`config.mk`:
```
export PLATFORM = asap7
export DESIGN_NAME = spi_slave
export DESIGN_NICKNAME = d
export VERILOG_FILES = /design/src/rtl/spi_pkg.sv /design/src/rtl/spi_sync_edge.sv /design/src/rtl/spi_slave.sv
export SDC_FILE = /design/constraint.sdc
export NUM_CORES = 1
export LEC_CHECK = 0
export BUFFER_PORTS_ARGS = -buffer_cell BUFx2_ASAP7_75t_R
export CAP_MARGIN = 20
export CORE_ASPECT_RATIO = 1.1
export CORE_MARGIN = 1
export CORE_UTILIZATION = 45
export CORNER = TC
export DETAILED_ROUTE_END_ITERATION = 16
export PLACE_DENSITY = 0.62
export SLEW_MARGIN = 20
export SYNTH_ARGS = -nofsm -noshare
export SYNTH_HDL_FRONTEND = slang
export SYNTH_SLANG_ARGS = --single-unit
```
`constraint.sdc`:
```
# times in ps, capacitances in fF
create_clock -name clk -period 350 [get_ports clk]
set_input_delay 70 -clock clk [delete_from_list [all_inputs] [get_ports clk]]
set_output_delay 70 -clock clk [all_outputs]
set_load 10 [all_outputs]
```
`src/rtl/spi_pkg.sv`:
```
// Shared SPI definitions: default frame width, chip-select polarity and the
// target state encoding. Also consumed by the master.
package spi_pkg;

  localparam int   DATA_WIDTH_DEF = 8;
  localparam logic CS_ACTIVE      = 1'b0;

  typedef enum logic [1:0] {
    IDLE  = 2'd0,
    SHIFT = 2'd1,
    DONE  = 2'd2
  } state_t;

endpackage

```
`src/rtl/spi_sync_edge.sv`:
```
// Multi-flop synchronizer with one history flop, giving a synced level plus
// single-clk rise/fall strobes; every instance has the same total delay.
module spi_sync_edge #(
  parameter int   SYNC_STAGES = 2,
  parameter logic RESET_VAL   = 1'b0
) (
  input  logic clk,
  input  logic reset,
  input  logic async_bit,
  output logic level,
  output logic rise,
  output logic fall
);

  logic [SYNC_STAGES-1:0] chain;
  logic                   hist;

  always_ff @(posedge clk or negedge reset) begin
    if (!reset) begin
      chain <= {SYNC_STAGES{RESET_VAL}};
      hist  <= RESET_VAL;
    end else begin
      chain <= {chain[SYNC_STAGES-2:0], async_bit};
      hist  <= chain[SYNC_STAGES-1];
    end
  end

  assign level = chain[SYNC_STAGES-1];
  assign rise  = level & ~hist;
  assign fall  = ~level & hist;

endmodule

```
`src/rtl/spi_slave.sv`:
```
// SPI target: oversamples SCLK/CS/MOSI, receives one LSB-first word per CS
// frame and returns the pre-loaded holding-register word on MISO.
module spi_slave
  import spi_pkg::*;
#(
  parameter int DATA_WIDTH  = DATA_WIDTH_DEF,
  parameter int SYNC_STAGES = 2
) (
  input  logic                  clk,
  input  logic                  reset,
  input  logic [DATA_WIDTH-1:0] txData,
  input  logic                  txLoad,
  output logic                  txReady,
  output logic [DATA_WIDTH-1:0] rxData,
  output logic                  rxValid,
  output logic                  frameError,
  output logic                  txUnderrun,
  output logic                  busy,
  input  logic                  SCLK,
  input  logic                  CS,
  input  logic                  MOSI,
  output logic                  MISO,
  output logic                  misoOe
);

  localparam int            CW       = $clog2(DATA_WIDTH) + 1;
  localparam logic [CW-1:0] CNT_FULL = CW'(DATA_WIDTH);
  localparam logic [CW-1:0] CNT_LAST = CW'(DATA_WIDTH - 1);

  logic sclk_lvl, sclk_rise, sclk_fall;
  logic cs_lvl, cs_rise, cs_fall;
  logic mosi_lvl, mosi_rise, mosi_fall;
  logic sync_unused;

  spi_sync_edge #(.SYNC_STAGES(SYNC_STAGES), .RESET_VAL(1'b0)) u_sync_sclk (
    .clk(clk), .reset(reset), .async_bit(SCLK),
    .level(sclk_lvl), .rise(sclk_rise), .fall(sclk_fall)
  );

  // CS idles inactive, so its synchronizer resets to the inactive level.
  spi_sync_edge #(.SYNC_STAGES(SYNC_STAGES), .RESET_VAL(~CS_ACTIVE)) u_sync_cs (
    .clk(clk), .reset(reset), .async_bit(CS),
    .level(cs_lvl), .rise(cs_rise), .fall(cs_fall)
  );

  spi_sync_edge #(.SYNC_STAGES(SYNC_STAGES), .RESET_VAL(1'b0)) u_sync_mosi (
    .clk(clk), .reset(reset), .async_bit(MOSI),
    .level(mosi_lvl), .rise(mosi_rise), .fall(mosi_fall)
  );

  assign sync_unused = ^{sclk_lvl, sclk_rise, cs_lvl, mosi_rise, mosi_fall};

  state_t                state;
  logic [CW-1:0]         count;
  logic [DATA_WIDTH-1:0] rx_shift;
  logic [DATA_WIDTH-1:0] tx_shift;
  logic [DATA_WIDTH-1:0] hold;
  logic                  hold_full;

  assign txReady = ~hold_full;
  assign busy    = (state != IDLE);

  always_ff @(posedge clk or negedge reset) begin
    if (!reset) begin
      state      <= IDLE;
      count      <= '0;
      rx_shift   <= '0;
      tx_shift   <= '0;
      hold       <= '0;
      hold_full  <= 1'b0;
      rxData     <= '0;
      rxValid    <= 1'b0;
      frameError <= 1'b0;
      txUnderrun <= 1'b0;
      MISO       <= 1'b0;
      misoOe     <= 1'b0;
    end else begin
      rxValid    <= 1'b0;
      frameError <= 1'b0;
      txUnderrun <= 1'b0;

      case (state)
        IDLE: begin
          if (cs_fall) begin
            state     <= SHIFT;
            count     <= '0;
            misoOe    <= 1'b1;
            hold_full <= 1'b0;
            if (hold_full) begin
              tx_shift <= hold;
              MISO     <= hold[0];
            end else begin
              tx_shift   <= '0;
              MISO       <= 1'b0;
              txUnderrun <= 1'b1;
            end
          end
        end

        SHIFT: begin
          if (count == CNT_FULL) begin
            // Word is complete; a coincident CS rise still delivers it.
            rxData  <= rx_shift;
            rxValid <= 1'b1;
            if (cs_rise) begin
              state <= IDLE;
              count <= '0;
            end else begin
              state <= DONE;
            end
          end else if (cs_rise) begin
            frameError <= 1'b1;
            count      <= '0;
            state      <= IDLE;
          end else if (sclk_fall) begin
            rx_shift <= {mosi_lvl, rx_shift[DATA_WIDTH-1:1]};
            tx_shift <= tx_shift >> 1;
            count    <= count + 1'b1;
            if (count != CNT_LAST) MISO <= tx_shift[1];
          end
        end

        DONE: begin
          if (cs_rise) begin
            state <= IDLE;
            count <= '0;
          end
        end

        default: begin
          state <= IDLE;
          count <= '0;
        end
      endcase

      if (cs_rise) begin
        misoOe <= 1'b0;
        MISO   <= 1'b0;
      end

      // A load in the frame-start clk sees the old (pre-consume) txReady.
      if (txLoad && !hold_full) begin
        hold      <= txData;
        hold_full <= 1'b1;
      end
    end
  end

endmodule

```
Word level (Yosys, flattened, before mapping)
Cells that the tools add are included.
- output and inout bits: 15
- bits of input ports: 14
- register bits: 52
- $add $sub $neg: 1
- bitwise operators: 9
- reduce and logical (&&, ||, !) cells: 17
- eq/ne operators: 13
- mux-type cells: 38
- operators with widths (cell ; count):
    $mux 8 ; 5
    $mux 1 ; 20
    $mux 4 ; 5
    $pmux 8 s2 ; 1
    $ne 3x3->1 const B ; 4
    $pmux 4 s3 ; 1
    $reduce_bool 2->1 ; 6
    $reduce_and 5->1 ; 2
    $mux 2 ; 4
    $ne 2x2->1 const B ; 4
    $reduce_and 2->1 ; 4
    $not 1->1 ; 6
    $pmux 2 s3 ; 1
    $add 4x1->4 const B ; 1
    $eq 4x4->1 const B ; 1
    $ne 4x3->1 const B ; 1
    $ne 4x4->1 const B ; 1
    $reduce_and 4->1 ; 1
    $and 1x1->1 ; 3
    $reduce_bool 3->1 ; 1
    $eq 2x1->1 const B ; 1
    $eq 2x2->1 const B ; 1
    $logic_not 2->1 ; 1
    $pmux 1 s2 ; 1
    2 further kinds ; 2

Depth between registers and ports, before layout
Gate-level depths: netlist of run 1.
- word-level depth: 6
- gate-level depth with buffers: 6

Cells and area by module
A second synthesis of run 1 with hierarchy kept.
- cell total of the unflattened synthesis: 218
- area total of the unflattened synthesis: 35.254 µm²
- by module, submodules not included (module ; area each (µm²) ; times used ; cells each):
    spi_slave ; 30.618 ; 1 ; 194
    spi_sync_edge ; 1.545 ; 3 ; 8

Least setup slack after synthesis of run 1
No wires, ideal clock.
- path kind: register to register
- start point: register hold_full
- end point: register hold[0]
- cell stages (with the launch flop): 4
- data arrival time: 243.8 ps
- clock period less this slack: 262.6 ps
- path buffers: 1
- path slack: 87.4 ps
- setup time: 18.9 ps
- cells stage by stage: DFFASRHQNx1 -> NAND2x1 -> BUFx2 -> OA21x2
- word-level cells in the longest chain between the ends: 2
- RTL lines (what ; RTL line ; source):
    start, declared ; spi_slave.sv:58 ; logic hold_full;
    start signal, assigned ; spi_slave.sv:70 ; hold_full <= 1'b0;
    start signal, assigned ; spi_slave.sv:88 ; hold_full <= 1'b0;
    start signal, assigned ; spi_slave.sv:144 ; hold_full <= 1'b1;
    $logic_not 1->1 ; spi_slave.sv:142 ; if (txLoad && !hold_full) begin
    $logic_and 1x1->1 ; spi_slave.sv:142 ;
    end signal, assigned ; spi_slave.sv:143 ; hold <= txData;
    end, declared ; spi_slave.sv:57 ; logic [DATA_WIDTH-1:0] hold;
No other way between the ends.
A chain may end at the register's enable or synchronous reset.

Worst setup path after layout of run 1
- start point: register state[0]
- end point: output port busy
- word-level cells in the longest chain between the ends: 1
- RTL lines (what ; RTL line ; source):
    start, declared ; spi_slave.sv:53 ; state_t state;
    start signal, assigned ; spi_slave.sv:65 ; state <= IDLE;
    start signal, assigned ; spi_slave.sv:85 ; state <= SHIFT;
    start signal, assigned ; spi_slave.sv:106 ; state <= IDLE;
    $reduce_bool 2->1 ; spi_slave.sv:61 ; assign busy = (state != IDLE);
    end, declared ; spi_slave.sv:18 ; output logic busy,
No other way between the ends.

==> results of run 1 <==
==> Yosys cell counts, types with 4 or more instances <==
cell	n	share of area
OA21x2_ASAP7_75t_R	18	0.054
INVx1_ASAP7_75t_R	25	0.032
AND4x1_ASAP7_75t_R	8	0.024
AND2x2_ASAP7_75t_R	14	0.036
NAND2x1_ASAP7_75t_R	20	0.052
DFFASRHQNx1_ASAP7_75t_R	51	0.57
NOR2x1_ASAP7_75t_R	4	0.010
AO21x1_ASAP7_75t_R	8	0.021
OR3x1_ASAP7_75t_R	15	0.039
AOI21x1_ASAP7_75t_R	15	0.052
AND3x1_ASAP7_75t_R	7	0.018
==> cell families (layout without fill, tap and decap cells) <==
group | Yosys count | in the layout | synth area share
AND/OR/NAND/NOR | 77 | 77 | 0.213
flip-flops | 51 | 51 | 0.571
AO/OA/AOI/OAI | 49 | 49 | 0.155
buffers and inverters | 36 | 66 | 0.0602
other | 1 | 51 | 0.00129
==> cells in the final DEF (no fill, tap or decap), drive strengths merged, types with 2 or more instances in the layout <==
cell / n
OR5: 2
OAI21: 3
OA21: 18
BUF: 38
TIEHI: 51
AND5: 2
DFFASRHQN: 51
OA211: 3
NOR2: 4
AND2: 15
AND4: 8
INV: 28
OR3: 15
AND3: 8
AO21: 8
NAND2: 21
AOI21: 15
==> how the worst max path moves through the flow <==
stage / startpoint / endpoint / slack [ps] / cells past startpoint
6_report: state[0] / busy / 53 / 3
5_1_grt: state[0] / busy / 43 / 3
4_1_cts: state[0] / busy / 50 / 3
3_5_place_dp: count[0] / tx_shift[3] / 81 / 5
3_3_place_gp: count[1] / tx_shift[6] / 85 / 5
2_1_floorplan: hold_full / hold[0] / 87 / 3
==> layer usage <==
metal | vias to the layer above | global-route usage | share of wire
M3 | 89 | 0.121 | 0.49
M6 | 0 | 0 | 0
M4 | 23 | 0.0226 | 0.081
M7 | - | 0 | 0
M1 | 821 | - | -
M2 | 1134 | 0.133 | 0.39
M5 | 0 | 0.0177 | 0.037
==> cell type report <==
class / instances / area [um^2] / area share
clock buffers: 7 / 0.744 / 0.0185
repair buffers: 31 / 2.30 / 0.0572
multi-input cells: 126 / 12.5 / 0.310
flip-flops and latches: 51 / 19.3 / 0.480
tie cells: 51 / 2.23 / 0.0554
well taps: 66 / 1.92 / 0.0478
inverters: 28 / 1.27 / 0.0315
==> state kept, by name, summed over array words and instances (netlist names) <==
| register | count |
|---|---|
| hold | 8 |
| rxData | 8 |
| rx_shift | 8 |
| tx_shift | 7 |
| count | 4 |
| state | 2 |
| u_sync_cs.chain | 2 |
| u_sync_mosi.chain | 2 |
| u_sync_sclk.chain | 2 |
| MISO | 1 |
| frameError | 1 |
| hold_full | 1 |
| misoOe | 1 |
| rxValid | 1 |
| txUnderrun | 1 |
| u_sync_cs.hist | 1 |
| u_sync_sclk.hist | 1 |
==> per-stage QoR <==
step	power [mW]	cell area [um^2]	hold slack, ps	worst slack [ps]
detailed placement	0.402	39.5	47.5	80.9
CTS	0.486	40.3	4.01	49.7
finish	0.482	40.3	6.82	52.8
global route	0.500	40.3	0.259	43.2
global placement	0.401	39.5	46.9	84.8
floorplan	0.381	36.1	43.3	87.4
==> critical path, stage by stage (launching register included) <==
cell                     delay [ps]
DFFASRHQNx1_ASAP7_75t_R          69
BUFx3_ASAP7_75t_R                35
NAND2x1_ASAP7_75t_R              23
BUFx2_ASAP7_75t_R                42
==> power groups by stage <==
stage	Combinational, mW	Clock (mW)	Sequential, mW
final	0.147	0.0864	0.248
after global routing	0.155	0.0929	0.252
after CTS	0.148	0.0891	0.249
after detailed placement	0.148	0	0.254
after global placement	0.147	0	0.254
after floorplan	0.129	0	0.252
==> metrics.txt, run 1 <==
# TYPE chip_impl_metric gauge
chip_impl_info{name="result_of_the_run",value="completed"} 1
chip_impl_metric{name="area_delta_synth_final",unit="%"} 18.8
chip_impl_metric{name="m3RoutedLength",unit="um"} 251
chip_impl_info{name="critPathLaunchType",value="flop"} 1
chip_impl_info{name="timing.hold.worst.start",value="CS"} 1
chip_impl_metric{name="finalSetupViolCount",unit=""} 0
chip_impl_metric{name="placement.io_buffers",unit=""} 28
chip_impl_metric{name="hold_depth",unit=""} 1
chip_impl_metric{name="power_leakage",unit="nW"} 26.1
chip_impl_metric{name="num_antenna_cells",unit=""} 0
chip_impl_metric{name="cts-hold-fix-buffers",unit=""} 0
chip_impl_metric{name="drtAntennaViolNets",unit=""} 0
chip_impl_metric{name="finClkSkew",unit="ps"} 5.95
chip_impl_metric{name="globalplace.congestion",unit=""} 0.580
chip_impl_info{name="cts_tree",value="built"} 1
chip_impl_metric{name="numPlacedInstances",unit=""} 353
chip_impl_metric{name="synth.avg_cell_area",unit="um^2"} 0.158
chip_impl_metric{name="timing.final.crit_share",unit=""} 0.849
chip_impl_metric{name="fmax",unit="MHz"} 3360
chip_impl_metric{name="grt.overflow.total",unit=""} 0
chip_impl_info{name="worst_r2r_startpoint",value="count[1]"} 1
chip_impl_metric{name="grt_first_pass_wirelength",unit="um"} 904
chip_impl_metric{name="die_area",unit="um^2"} 114
chip_impl_metric{name="dpl.hpwl",unit="um"} 378
chip_impl_metric{name="yosys.cell_types.count",unit=""} 27
chip_impl_metric{name="clk_transition_reported_paths",unit="ps"} 41
chip_impl_metric{name="drt-initial-drc-count",unit=""} 37
chip_impl_metric{name="grt.total_usage",unit=""} 0.0601
chip_impl_metric{name="p_int",unit="uW"} 311
chip_impl_metric{name="first_pass_iters",unit=""} 4
chip_impl_metric{name="final_period_minus_worst_setup_slack",unit="ps"} 297
chip_impl_info{name="path_class",value="reg2out"} 1
chip_impl_metric{name="synth-seq-cells",unit=""} 51
chip_impl_info{name="cts_root_buf",value="BUFx2_ASAP7_75t_R"} 1
chip_impl_metric{name="cp.required",unit="ps"} 280
chip_impl_metric{name="synthArstFlopShare",unit=""} 1.00
chip_impl_metric{name="finalNonFillerCells",unit=""} 360
chip_impl_metric{name="first_global_vias",unit=""} 2029
chip_impl_metric{name="slew-limit-headroom",unit=""} 0.477
chip_impl_metric{name="number_of_buffers_between_clock_root_and_the_deepest_sink",unit=""} 2
chip_impl_metric{name="start_util",unit=""} 0.463
chip_impl_metric{name="fin_setup_tns",unit="ps"} 0
chip_impl_metric{name="fraction_of_layout_instances_using_a_drive_strength_above_1",unit=""} 0.272
chip_impl_metric{name="fill_cell_instance_count_of_the_final_layout",unit=""} 413
chip_impl_metric{name="ys_seq_area_frac",unit=""} 0.571
chip_impl_metric{name="numClockSinks",unit=""} 51
chip_impl_metric{name="cts.htree.levels",unit=""} 2
chip_impl_metric{name="power.sequential.fraction",unit=""} 0.516
chip_impl_metric{name="synth_cells",unit=""} 214
chip_impl_metric{name="grt_start_max_net_pins",unit=""} 38
chip_impl_metric{name="total_switching_power",unit="uW"} 171
chip_impl_metric{name="finalHoldViolations",unit=""} 0
chip_impl_info{name="critical_path.reg2reg.endpoint",value="tx_shift[6]"} 1
chip_impl_metric{name="worst_pin_slew",unit="ps"} 167
chip_impl_metric{name="power.share.clock",unit=""} 0.179
chip_impl_metric{name="max_capacitance_violation_count",unit=""} 0
chip_impl_info{name="cp-end-kind",value="output pin"} 1
chip_impl_metric{name="ioPinCount",unit=""} 29
chip_impl_metric{name="arrival",unit="ps"} 227
chip_impl_metric{name="slew_violations",unit=""} 0
chip_impl_metric{name="syn-cell-area",unit="um^2"} 33.9
chip_impl_metric{name="power.ir.vdd_worst",unit="mV"} 2.45
chip_impl_metric{name="routed-wl-m4",unit="um"} 42
chip_impl_metric{name="crit_path_max_fo",unit=""} 13
chip_impl_metric{name="switching_share",unit=""} 0.355
chip_impl_metric{name="die_w",unit="um"} 10.3
chip_impl_info{name="min-delay-path-class",value="in2reg"} 1
chip_impl_metric{name="route.detailed.vias_per_inst",unit=""} 5.74
chip_impl_metric{name="die_boundary_height",unit="um"} 11.1
chip_impl_metric{name="drc",unit=""} 0
chip_impl_metric{name="vias",unit=""} 2067
chip_impl_metric{name="post_layout_nets",unit=""} 308
chip_impl_metric{name="power.combinational.fraction",unit=""} 0.305
chip_impl_metric{name="m2Wirelength",unit="um"} 202
chip_impl_metric{name="ctsResizeCount",unit=""} 0
chip_impl_metric{name="worst-r2r-cell-count",unit=""} 5
chip_impl_metric{name="cts_inserted_buffers",unit=""} 5
chip_impl_metric{name="power-per-cell-area",unit="nW/um^2"} 12000
chip_impl_info{name="synthFlopType",value="DFFASRHQNx1_ASAP7_75t_R"} 1
chip_impl_metric{name="clkLatencyLatePin",unit="ps"} 56
chip_impl_metric{name="placeableCoreArea",unit="um^2"} 73.1
chip_impl_info{name="unrepaired_setup_endpoints_after_global_routing",value="false"} 1
chip_impl_info{name="hold-path-endpoint",value="u_sync_cs.chain[0]"} 1
chip_impl_metric{name="yosysWarningCount",unit=""} 1
chip_impl_metric{name="post_drt_wl_per_cell",unit="um"} 1.44
chip_impl_metric{name="cts_post_setup_buffers_inserted",unit=""} 0
chip_impl_metric{name="postLayoutCoreUtil",unit=""} 0.551
chip_impl_metric{name="route.final.wire_length",unit="um"} 517
chip_impl_metric{name="placementRows",unit=""} 33
chip_impl_metric{name="ff2ff_setup_slack",unit="ps"} 77
(Power assumes the default switching activity.)
==> inputs of run 2 (changes only) <==
Clock period 350 ps to 284 ps, I/O delays scaled along.
==> run 2 against run 1 <==
Compared with the run above: sequential share of layout area fell by 1.1 points; non-clock buffer count rose by 9; critical path depth did not move; via count rose by 4.5%; final area rose by 2.4%; flip-flop and latch count did not move; clock skew fell by 0.063 ps; die area did not move; count of clock-buffer cells in the layout rose by 1; sequential power rose by 20%; utilization rose by 1.3 points; largest cell class unchanged.
==> metrics.txt, run 2 (synthesized netlist as in run 1, its figures left out) <==
# TYPE chip_impl_metric gauge
chip_impl_metric{name="cts_inserted_buffers",unit=""} 5
chip_impl_info{name="layout_common_cells",value="DFFASRHQNx1_ASAP7_75t_R (51), TIEHIx1_ASAP7_75t_R (51), BUFx2_ASAP7_75t_R (36), INVx1_ASAP7_75t_R (25), NAND2x1_ASAP7_75t_R (20)"} 1
chip_impl_info{name="unrepaired_setup_endpoints_after_global_routing",value="false"} 1
chip_impl_metric{name="drtAntennaViolNets",unit=""} 0
chip_impl_metric{name="placement.io_buffers",unit=""} 28
chip_impl_metric{name="numPlacedInstances",unit=""} 358
chip_impl_metric{name="drc",unit=""} 0
chip_impl_metric{name="timing.final.crit_share",unit=""} 0.953
chip_impl_metric{name="number_of_buffers_between_clock_root_and_the_deepest_sink",unit=""} 2
chip_impl_metric{name="placement.cell_area",unit="um^2"} 40.0
chip_impl_metric{name="die_w",unit="um"} 10.3
chip_impl_metric{name="first_pass_iters",unit=""} 2
chip_impl_metric{name="clkLatencyLatePin",unit="ps"} 57
chip_impl_metric{name="die_boundary_height",unit="um"} 11.1
chip_impl_metric{name="finalHoldViolations",unit=""} 0
chip_impl_metric{name="grt_start_max_net_pins",unit=""} 30
chip_impl_metric{name="fmax",unit="MHz"} 3700
chip_impl_info{name="worst_path_most_repeated_cell",value="BUFx6f_ASAP7_75t_R"} 1
chip_impl_metric{name="worst_hold_slack",unit="ps"} 7.22
chip_impl_info{name="critPathLaunchType",value="flop"} 1
chip_impl_metric{name="ioPinCount",unit=""} 29
chip_impl_metric{name="route.final.wire_length",unit="um"} 540
chip_impl_metric{name="fin_setup_tns",unit="ps"} 0
chip_impl_metric{name="vias",unit=""} 2159
chip_impl_metric{name="power_leakage",unit="nW"} 27.6
chip_impl_metric{name="die_area",unit="um^2"} 114
chip_impl_metric{name="finalNonFillerCells",unit=""} 370
chip_impl_metric{name="post_drt_wl_per_cell",unit="um"} 1.46
chip_impl_metric{name="num_antenna_cells",unit=""} 0
chip_impl_metric{name="final_period_minus_worst_setup_slack",unit="ps"} 271
chip_impl_metric{name="fraction_of_layout_instances_using_a_drive_strength_above_1",unit=""} 0.296
chip_impl_metric{name="dpl.hpwl",unit="um"} 391
chip_impl_metric{name="timing.critical_path.slowest_cell_delay",unit="ps"} 75
chip_impl_metric{name="power-per-cell-area",unit="nW/um^2"} 14700
chip_impl_metric{name="grt.total_usage",unit=""} 0.0618
chip_impl_metric{name="slew_violations",unit=""} 0
chip_impl_info{name="path_class",value="reg2out"} 1
chip_impl_metric{name="clk_transition_reported_paths",unit="ps"} 43
chip_impl_metric{name="placementRows",unit=""} 33
chip_impl_metric{name="post_layout_nets",unit=""} 317
chip_impl_metric{name="first_global_vias",unit=""} 2091
chip_impl_metric{name="route.detailed.vias_per_inst",unit=""} 5.84
chip_impl_info{name="critPathLaunch",value="state[0]"} 1
chip_impl_metric{name="design_area",unit="um^2"} 41.2
chip_impl_metric{name="placeableCoreArea",unit="um^2"} 73.1
chip_impl_metric{name="arrival",unit="ps"} 214
chip_impl_metric{name="finClkSkew",unit="ps"} 5.89
chip_impl_metric{name="drt-initial-drc-count",unit=""} 51
chip_impl_metric{name="postLayoutCoreUtil",unit=""} 0.564
chip_impl_metric{name="cts.htree.levels",unit=""} 2
chip_impl_metric{name="area_delta_synth_final",unit="%"} 21.7
chip_impl_metric{name="cp.required",unit="ps"} 227
chip_impl_metric{name="fill_cell_instance_count_of_the_final_layout",unit=""} 413
chip_impl_info{name="result_of_the_run",value="completed"} 1
chip_impl_metric{name="grt_first_pass_wirelength",unit="um"} 931
chip_impl_info{name="cts_root_buf",value="BUFx2_ASAP7_75t_R"} 1
chip_impl_info{name="cts_tree",value="built"} 1
chip_impl_info{name="cp-end-kind",value="output pin"} 1
chip_impl_metric{name="crit_path_max_fo",unit=""} 13
chip_impl_info{name="worst_r2r_startpoint",value="count[1]"} 1
chip_impl_metric{name="numClockSinks",unit=""} 51
chip_impl_info{name="largest_registers",value="hold (8), rxData (8), rx_shift (8)"} 1
chip_impl_metric{name="max_capacitance_violation_count",unit=""} 0
chip_impl_metric{name="multiInputGateArea",unit="um^2"} 12.5
chip_impl_metric{name="worst_pin_slew",unit="ps"} 112
chip_impl_metric{name="power.ir.vdd_worst",unit="mV"} 3.32
chip_impl_metric{name="start_util",unit=""} 0.463
chip_impl_info{name="path_cells",value="BUFx6f -> NAND2x1 -> BUFx6f"} 1
chip_impl_info{name="min-delay-path-class",value="in2async"} 1
chip_impl_info{name="cpMaxStageDelayCell",value="DFFASRHQNx1_ASAP7_75t_R"} 1
chip_impl_metric{name="grt.overflow.total",unit=""} 0
chip_impl_metric{name="globalplace.congestion",unit=""} 0.612
chip_impl_metric{name="finalSetupViolCount",unit=""} 0
chip_impl_metric{name="slew-limit-headroom",unit=""} 0.651
chip_impl_metric{name="seqCellArea",unit="um^2"} 19.3
==> run 2: cell types whose count changed in the layout (fill, tap and decap cells not counted), sizes merged <==
cell  change
BUF      +10
==> run 2: worst paths after layout <==
path                                             end  slack [ps]  cells past startpoint
max in group asynchronous                rx_shift[5]         186                      2
worst min register to register    u_sync_cs.chain[1]          41                      1
worst max register to register           tx_shift[7]          24                      5
worst min-delay path                        state[1]           7                      1
min in group clk                u_sync_mosi.chain[0]           9                      2
worst max-delay path                            busy          13                      3
==> run 2: repair_timing <==
action	4_1_cts	5_1_grt
hold buffers	3	0
setup buffers	0	1
endpoints found under the setup margin	1	2
endpoints found under the hold margin	3	0
resized for setup	1	4
==> run 2: where the power goes <==
part,total [mW],switching [mW],internal (mW)
sequential,0.298,0.0435,0.255
clock,0.109,0.0642,0.0450
combinational,0.201,0.109,0.0917
total,0.608,0.217,0.392
==> run 2: through the flow <==
step	worst slack, ps	power, mW
2_1_floorplan	21.4	0.470
3_3_place_gp	32.3	0.498
3_5_place_dp	30.1	0.500
4_1_cts	3.82	0.606
5_1_grt	3.39	0.631
6_report	13.4	0.608
==> run 2: critical path, delay by kind of cell, from the launching register on <==
| family | cells | cell delay [ps] |
|---|---|---|
| and+or+nand+nor | 1 | 22 |
| DFF | 1 | 75 |
| buffers and inverters | 2 | 58 |
==> run 2: per-layer routing <==
layer	wire length, um	part of all wire	track usage	vias up
M1	-	-	-	840
M2	210	0.39	0.130	1209
M3	274	0.51	0.126	87
M4	33	0.061	0.0223	23
M5	22	0.041	0.0243	0
M6	0	0	0	0
M7	0	0	0	-
==> run 2: area by class of cell <==
type / instances / share of cell area
Sequential cell: 51 / 0.469
Timing Repair Buffer: 40 / 0.0785
Tie cell: 51 / 0.0541
Inverter: 28 / 0.0308
Clock buffer: 8 / 0.0191
Multi-Input combinational cell: 126 / 0.302
Tap cell: 66 / 0.0467
==> inputs of run 3 (changes only) <==
Settings changed: MAX_ROUTING_LAYER set to M5.
Clock period 284 ps to 260 ps, I/O delays scaled along.
==> run 3 against run 2 <==
Compared with the run above: hold slack got worse by 3.0 ps; sequential share of layout area decreased by 0.89 points; critical endpoint unchanged; first-iteration DRC count decreased by 25%; clock skew decreased by 0.33 ps; total power increased by 10%; global-route usage increased by 1.6 points; highest routed layer unchanged; flip-flop and latch count unchanged; sequential power increased by 9.7%; combinational power increased by 10%; register-to-register slack got worse by 17 ps; worst setup slack got worse by 6.7 ps.
==> metrics.txt, run 3 (synthesized netlist as in run 1, its figures left out) <==
# TYPE chip_impl_metric gauge
chip_impl_metric{name="finalHoldViolations",unit=""} 0
chip_impl_metric{name="grt.overflow.total",unit=""} 0
chip_impl_metric{name="finalSetupViolCount",unit=""} 0
chip_impl_info{name="cp-end-kind",value="output pin"} 1
chip_impl_info{name="largest_registers",value="hold (8), rxData (8), rx_shift (8)"} 1
chip_impl_metric{name="crit_path_max_fo",unit=""} 4
chip_impl_metric{name="max_capacitance_violation_count",unit=""} 0
chip_impl_metric{name="route.final.wire_length",unit="um"} 530
chip_impl_metric{name="grt.total_usage",unit=""} 0.0780
chip_impl_metric{name="worst_hold_slack",unit="ps"} 4.24
chip_impl_metric{name="die_boundary_height",unit="um"} 11.1
chip_impl_info{name="setup.worst_path.end",value="busy"} 1
chip_impl_metric{name="slew-limit-headroom",unit=""} 0.615
chip_impl_info{name="cts_tree",value="built"} 1
chip_impl_metric{name="timing.final.crit_share",unit=""} 0.974
chip_impl_metric{name="placement.cell_area",unit="um^2"} 40.1
chip_impl_metric{name="clkLatencyLatePin",unit="ps"} 57
chip_impl_metric{name="die_w",unit="um"} 10.3
chip_impl_metric{name="grt_first_pass_wirelength",unit="um"} 903
chip_impl_metric{name="die_area",unit="um^2"} 114
chip_impl_metric{name="fill_cell_instance_count_of_the_final_layout",unit=""} 432
chip_impl_metric{name="arrival",unit="ps"} 201
chip_impl_metric{name="final_period_minus_worst_setup_slack",unit="ps"} 253
chip_impl_metric{name="dpl.hpwl",unit="um"} 398
chip_impl_metric{name="fin_setup_tns",unit="ps"} 0
chip_impl_info{name="layout_common_cells",value="DFFASRHQNx1_ASAP7_75t_R (51), TIEHIx1_ASAP7_75t_R (51), BUFx2_ASAP7_75t_R (37), INVx1_ASAP7_75t_R (25)"} 1
chip_impl_metric{name="slew_violations",unit=""} 0
chip_impl_metric{name="post_layout_nets",unit=""} 324
chip_impl_metric{name="fmax",unit="MHz"} 3950
chip_impl_metric{name="start_util",unit=""} 0.463
chip_impl_metric{name="cp.required",unit="ps"} 208
chip_impl_info{name="path_class",value="reg2out"} 1
chip_impl_metric{name="worst_pin_slew",unit="ps"} 123
chip_impl_metric{name="fraction_of_layout_instances_using_a_drive_strength_above_1",unit=""} 0.322
chip_impl_metric{name="numClockSinks",unit=""} 51
chip_impl_metric{name="number_of_buffers_between_clock_root_and_the_deepest_sink",unit=""} 2
chip_impl_info{name="critPathLaunchType",value="flop"} 1
chip_impl_metric{name="drc",unit=""} 0
chip_impl_metric{name="postLayoutCoreUtil",unit=""} 0.575
chip_impl_info{name="cts_root_buf",value="BUFx2_ASAP7_75t_R"} 1
chip_impl_metric{name="finClkSkew",unit="ps"} 5.56
chip_impl_metric{name="area_delta_synth_final",unit="%"} 24.1
chip_impl_metric{name="drtAntennaViolNets",unit=""} 0
chip_impl_metric{name="post_drt_wl_per_cell",unit="um"} 1.41
chip_impl_info{name="min-delay-path-class",value="in2reg"} 1
chip_impl_metric{name="clk_transition_reported_paths",unit="ps"} 45
chip_impl_metric{name="first_global_vias",unit=""} 2074
chip_impl_info{name="critical_path.reg2reg.endpoint",value="rx_shift[4]"} 1
chip_impl_info{name="critPathLaunch",value="state[0]"} 1
chip_impl_metric{name="placementRows",unit=""} 33
chip_impl_metric{name="design_area",unit="um^2"} 42.0
chip_impl_metric{name="cts.htree.levels",unit=""} 2
chip_impl_metric{name="worst-r2r-cell-count",unit=""} 4
chip_impl_metric{name="ioPinCount",unit=""} 29
chip_impl_metric{name="first_pass_iters",unit=""} 3
chip_impl_metric{name="vias",unit=""} 2129
chip_impl_metric{name="grt_start_max_net_pins",unit=""} 27
chip_impl_metric{name="power.ir.vdd_worst",unit="mV"} 4.48
chip_impl_metric{name="drt-initial-drc-count",unit=""} 38
chip_impl_metric{name="power.total",unit="uW"} 670
chip_impl_metric{name="power-per-cell-area",unit="nW/um^2"} 15900
chip_impl_metric{name="placeableCoreArea",unit="um^2"} 73.1
chip_impl_metric{name="globalplace.congestion",unit=""} 0.610
chip_impl_metric{name="power_leakage",unit="nW"} 29.0
chip_impl_metric{name="cts_inserted_buffers",unit=""} 5
chip_impl_metric{name="placement.io_buffers",unit=""} 28
chip_impl_info{name="result_of_the_run",value="completed"} 1
chip_impl_metric{name="ff2ff_setup_slack",unit="ps"} 8
chip_impl_info{name="worst_r2r_startpoint",value="count[3]"} 1
chip_impl_metric{name="route.detailed.vias_per_inst",unit=""} 5.65
chip_impl_metric{name="num_antenna_cells",unit=""} 0
chip_impl_info{name="unrepaired_setup_endpoints_after_global_routing",value="false"} 1
## run 3: cell types whose count changed in the layout (fill, tap and decap cells not counted), sizes merged
cell / previous run / this run
BUF: 48 / 54
INV: 28 / 29
## run 3: final cells by class
class | instances | area (um^2) | share of cell area
multi-input combinational | 126 | 12.6 | 0.300
clock inverter | 1 | 0.0729 | 0.00173
inverter | 28 | 1.27 | 0.0302
tie | 51 | 2.23 | 0.0531
sequential | 51 | 19.3 | 0.460
clock buffer | 7 | 0.744 | 0.0177
tap | 66 | 1.92 | 0.0458
timing repair buffer | 47 | 3.88 | 0.0922
## run 3: power breakdown
group / internal, mW / leakage, nW / switching, mW
registers: 0.278 / 8.79 / 0.0484
clock network: 0.0503 / 0.964 / 0.0716
logic: 0.102 / 19.2 / 0.119
total: 0.431 / 29.0 / 0.239
## run 3: through the flow
stage | setup WS [ps] | cells
finish | 6.76 | 377
global route | 0.133 | 377
CTS | 1.14 | 370
detailed placement | 4.70 | 358
global placement | 11.0 | 358
floorplan | 4.62 | 264
## run 3: repair_timing
action / CTS / global route
gates cloned: 0 / 0
pin swaps: 0 / 2
hold endpoints to repair: 3 / 2
setup endpoints to repair: 2 / 12
hold buffers: 3 / 2
resized for setup: 8 / 1
setup buffers: 1 / 5
## run 3: worst min path at each step
stage | start | endpoint | slack (ps) | depth (start not counted)
after floorplan | reset | u_sync_cs.chain[0] | 25 | 0
after global placement | u_sync_cs.chain[0] | u_sync_cs.chain[1] | 47 | 1
after detailed placement | u_sync_cs.chain[0] | u_sync_cs.chain[1] | 47 | 1
after CTS | MOSI | u_sync_mosi.chain[0] | 2 | 2
after global routing | CS | u_sync_cs.chain[0] | 1 | 2
final | CS | u_sync_cs.chain[0] | 4 | 2
## run 3: per-layer routing
metal / vias up / GRT usage / routed length [um]
M6: 0 / - / 0
M7: - / - / 0
M1: 854 / - / -
M3: 75 / 0.126 / 280
M2: 1177 / 0.133 / 211
M5: 0 / 0.0173 / 13
M4: 23 / 0.0150 / 25
## run 3: critical path: stages, from the launching register on
cell and delay [ps]:
DFFASRHQNx1_ASAP7_75t_R 77, BUFx6f_ASAP7_75t_R 27, NAND2x2_ASAP7_75t_R 14, BUFx6f_ASAP7_75t_R 24
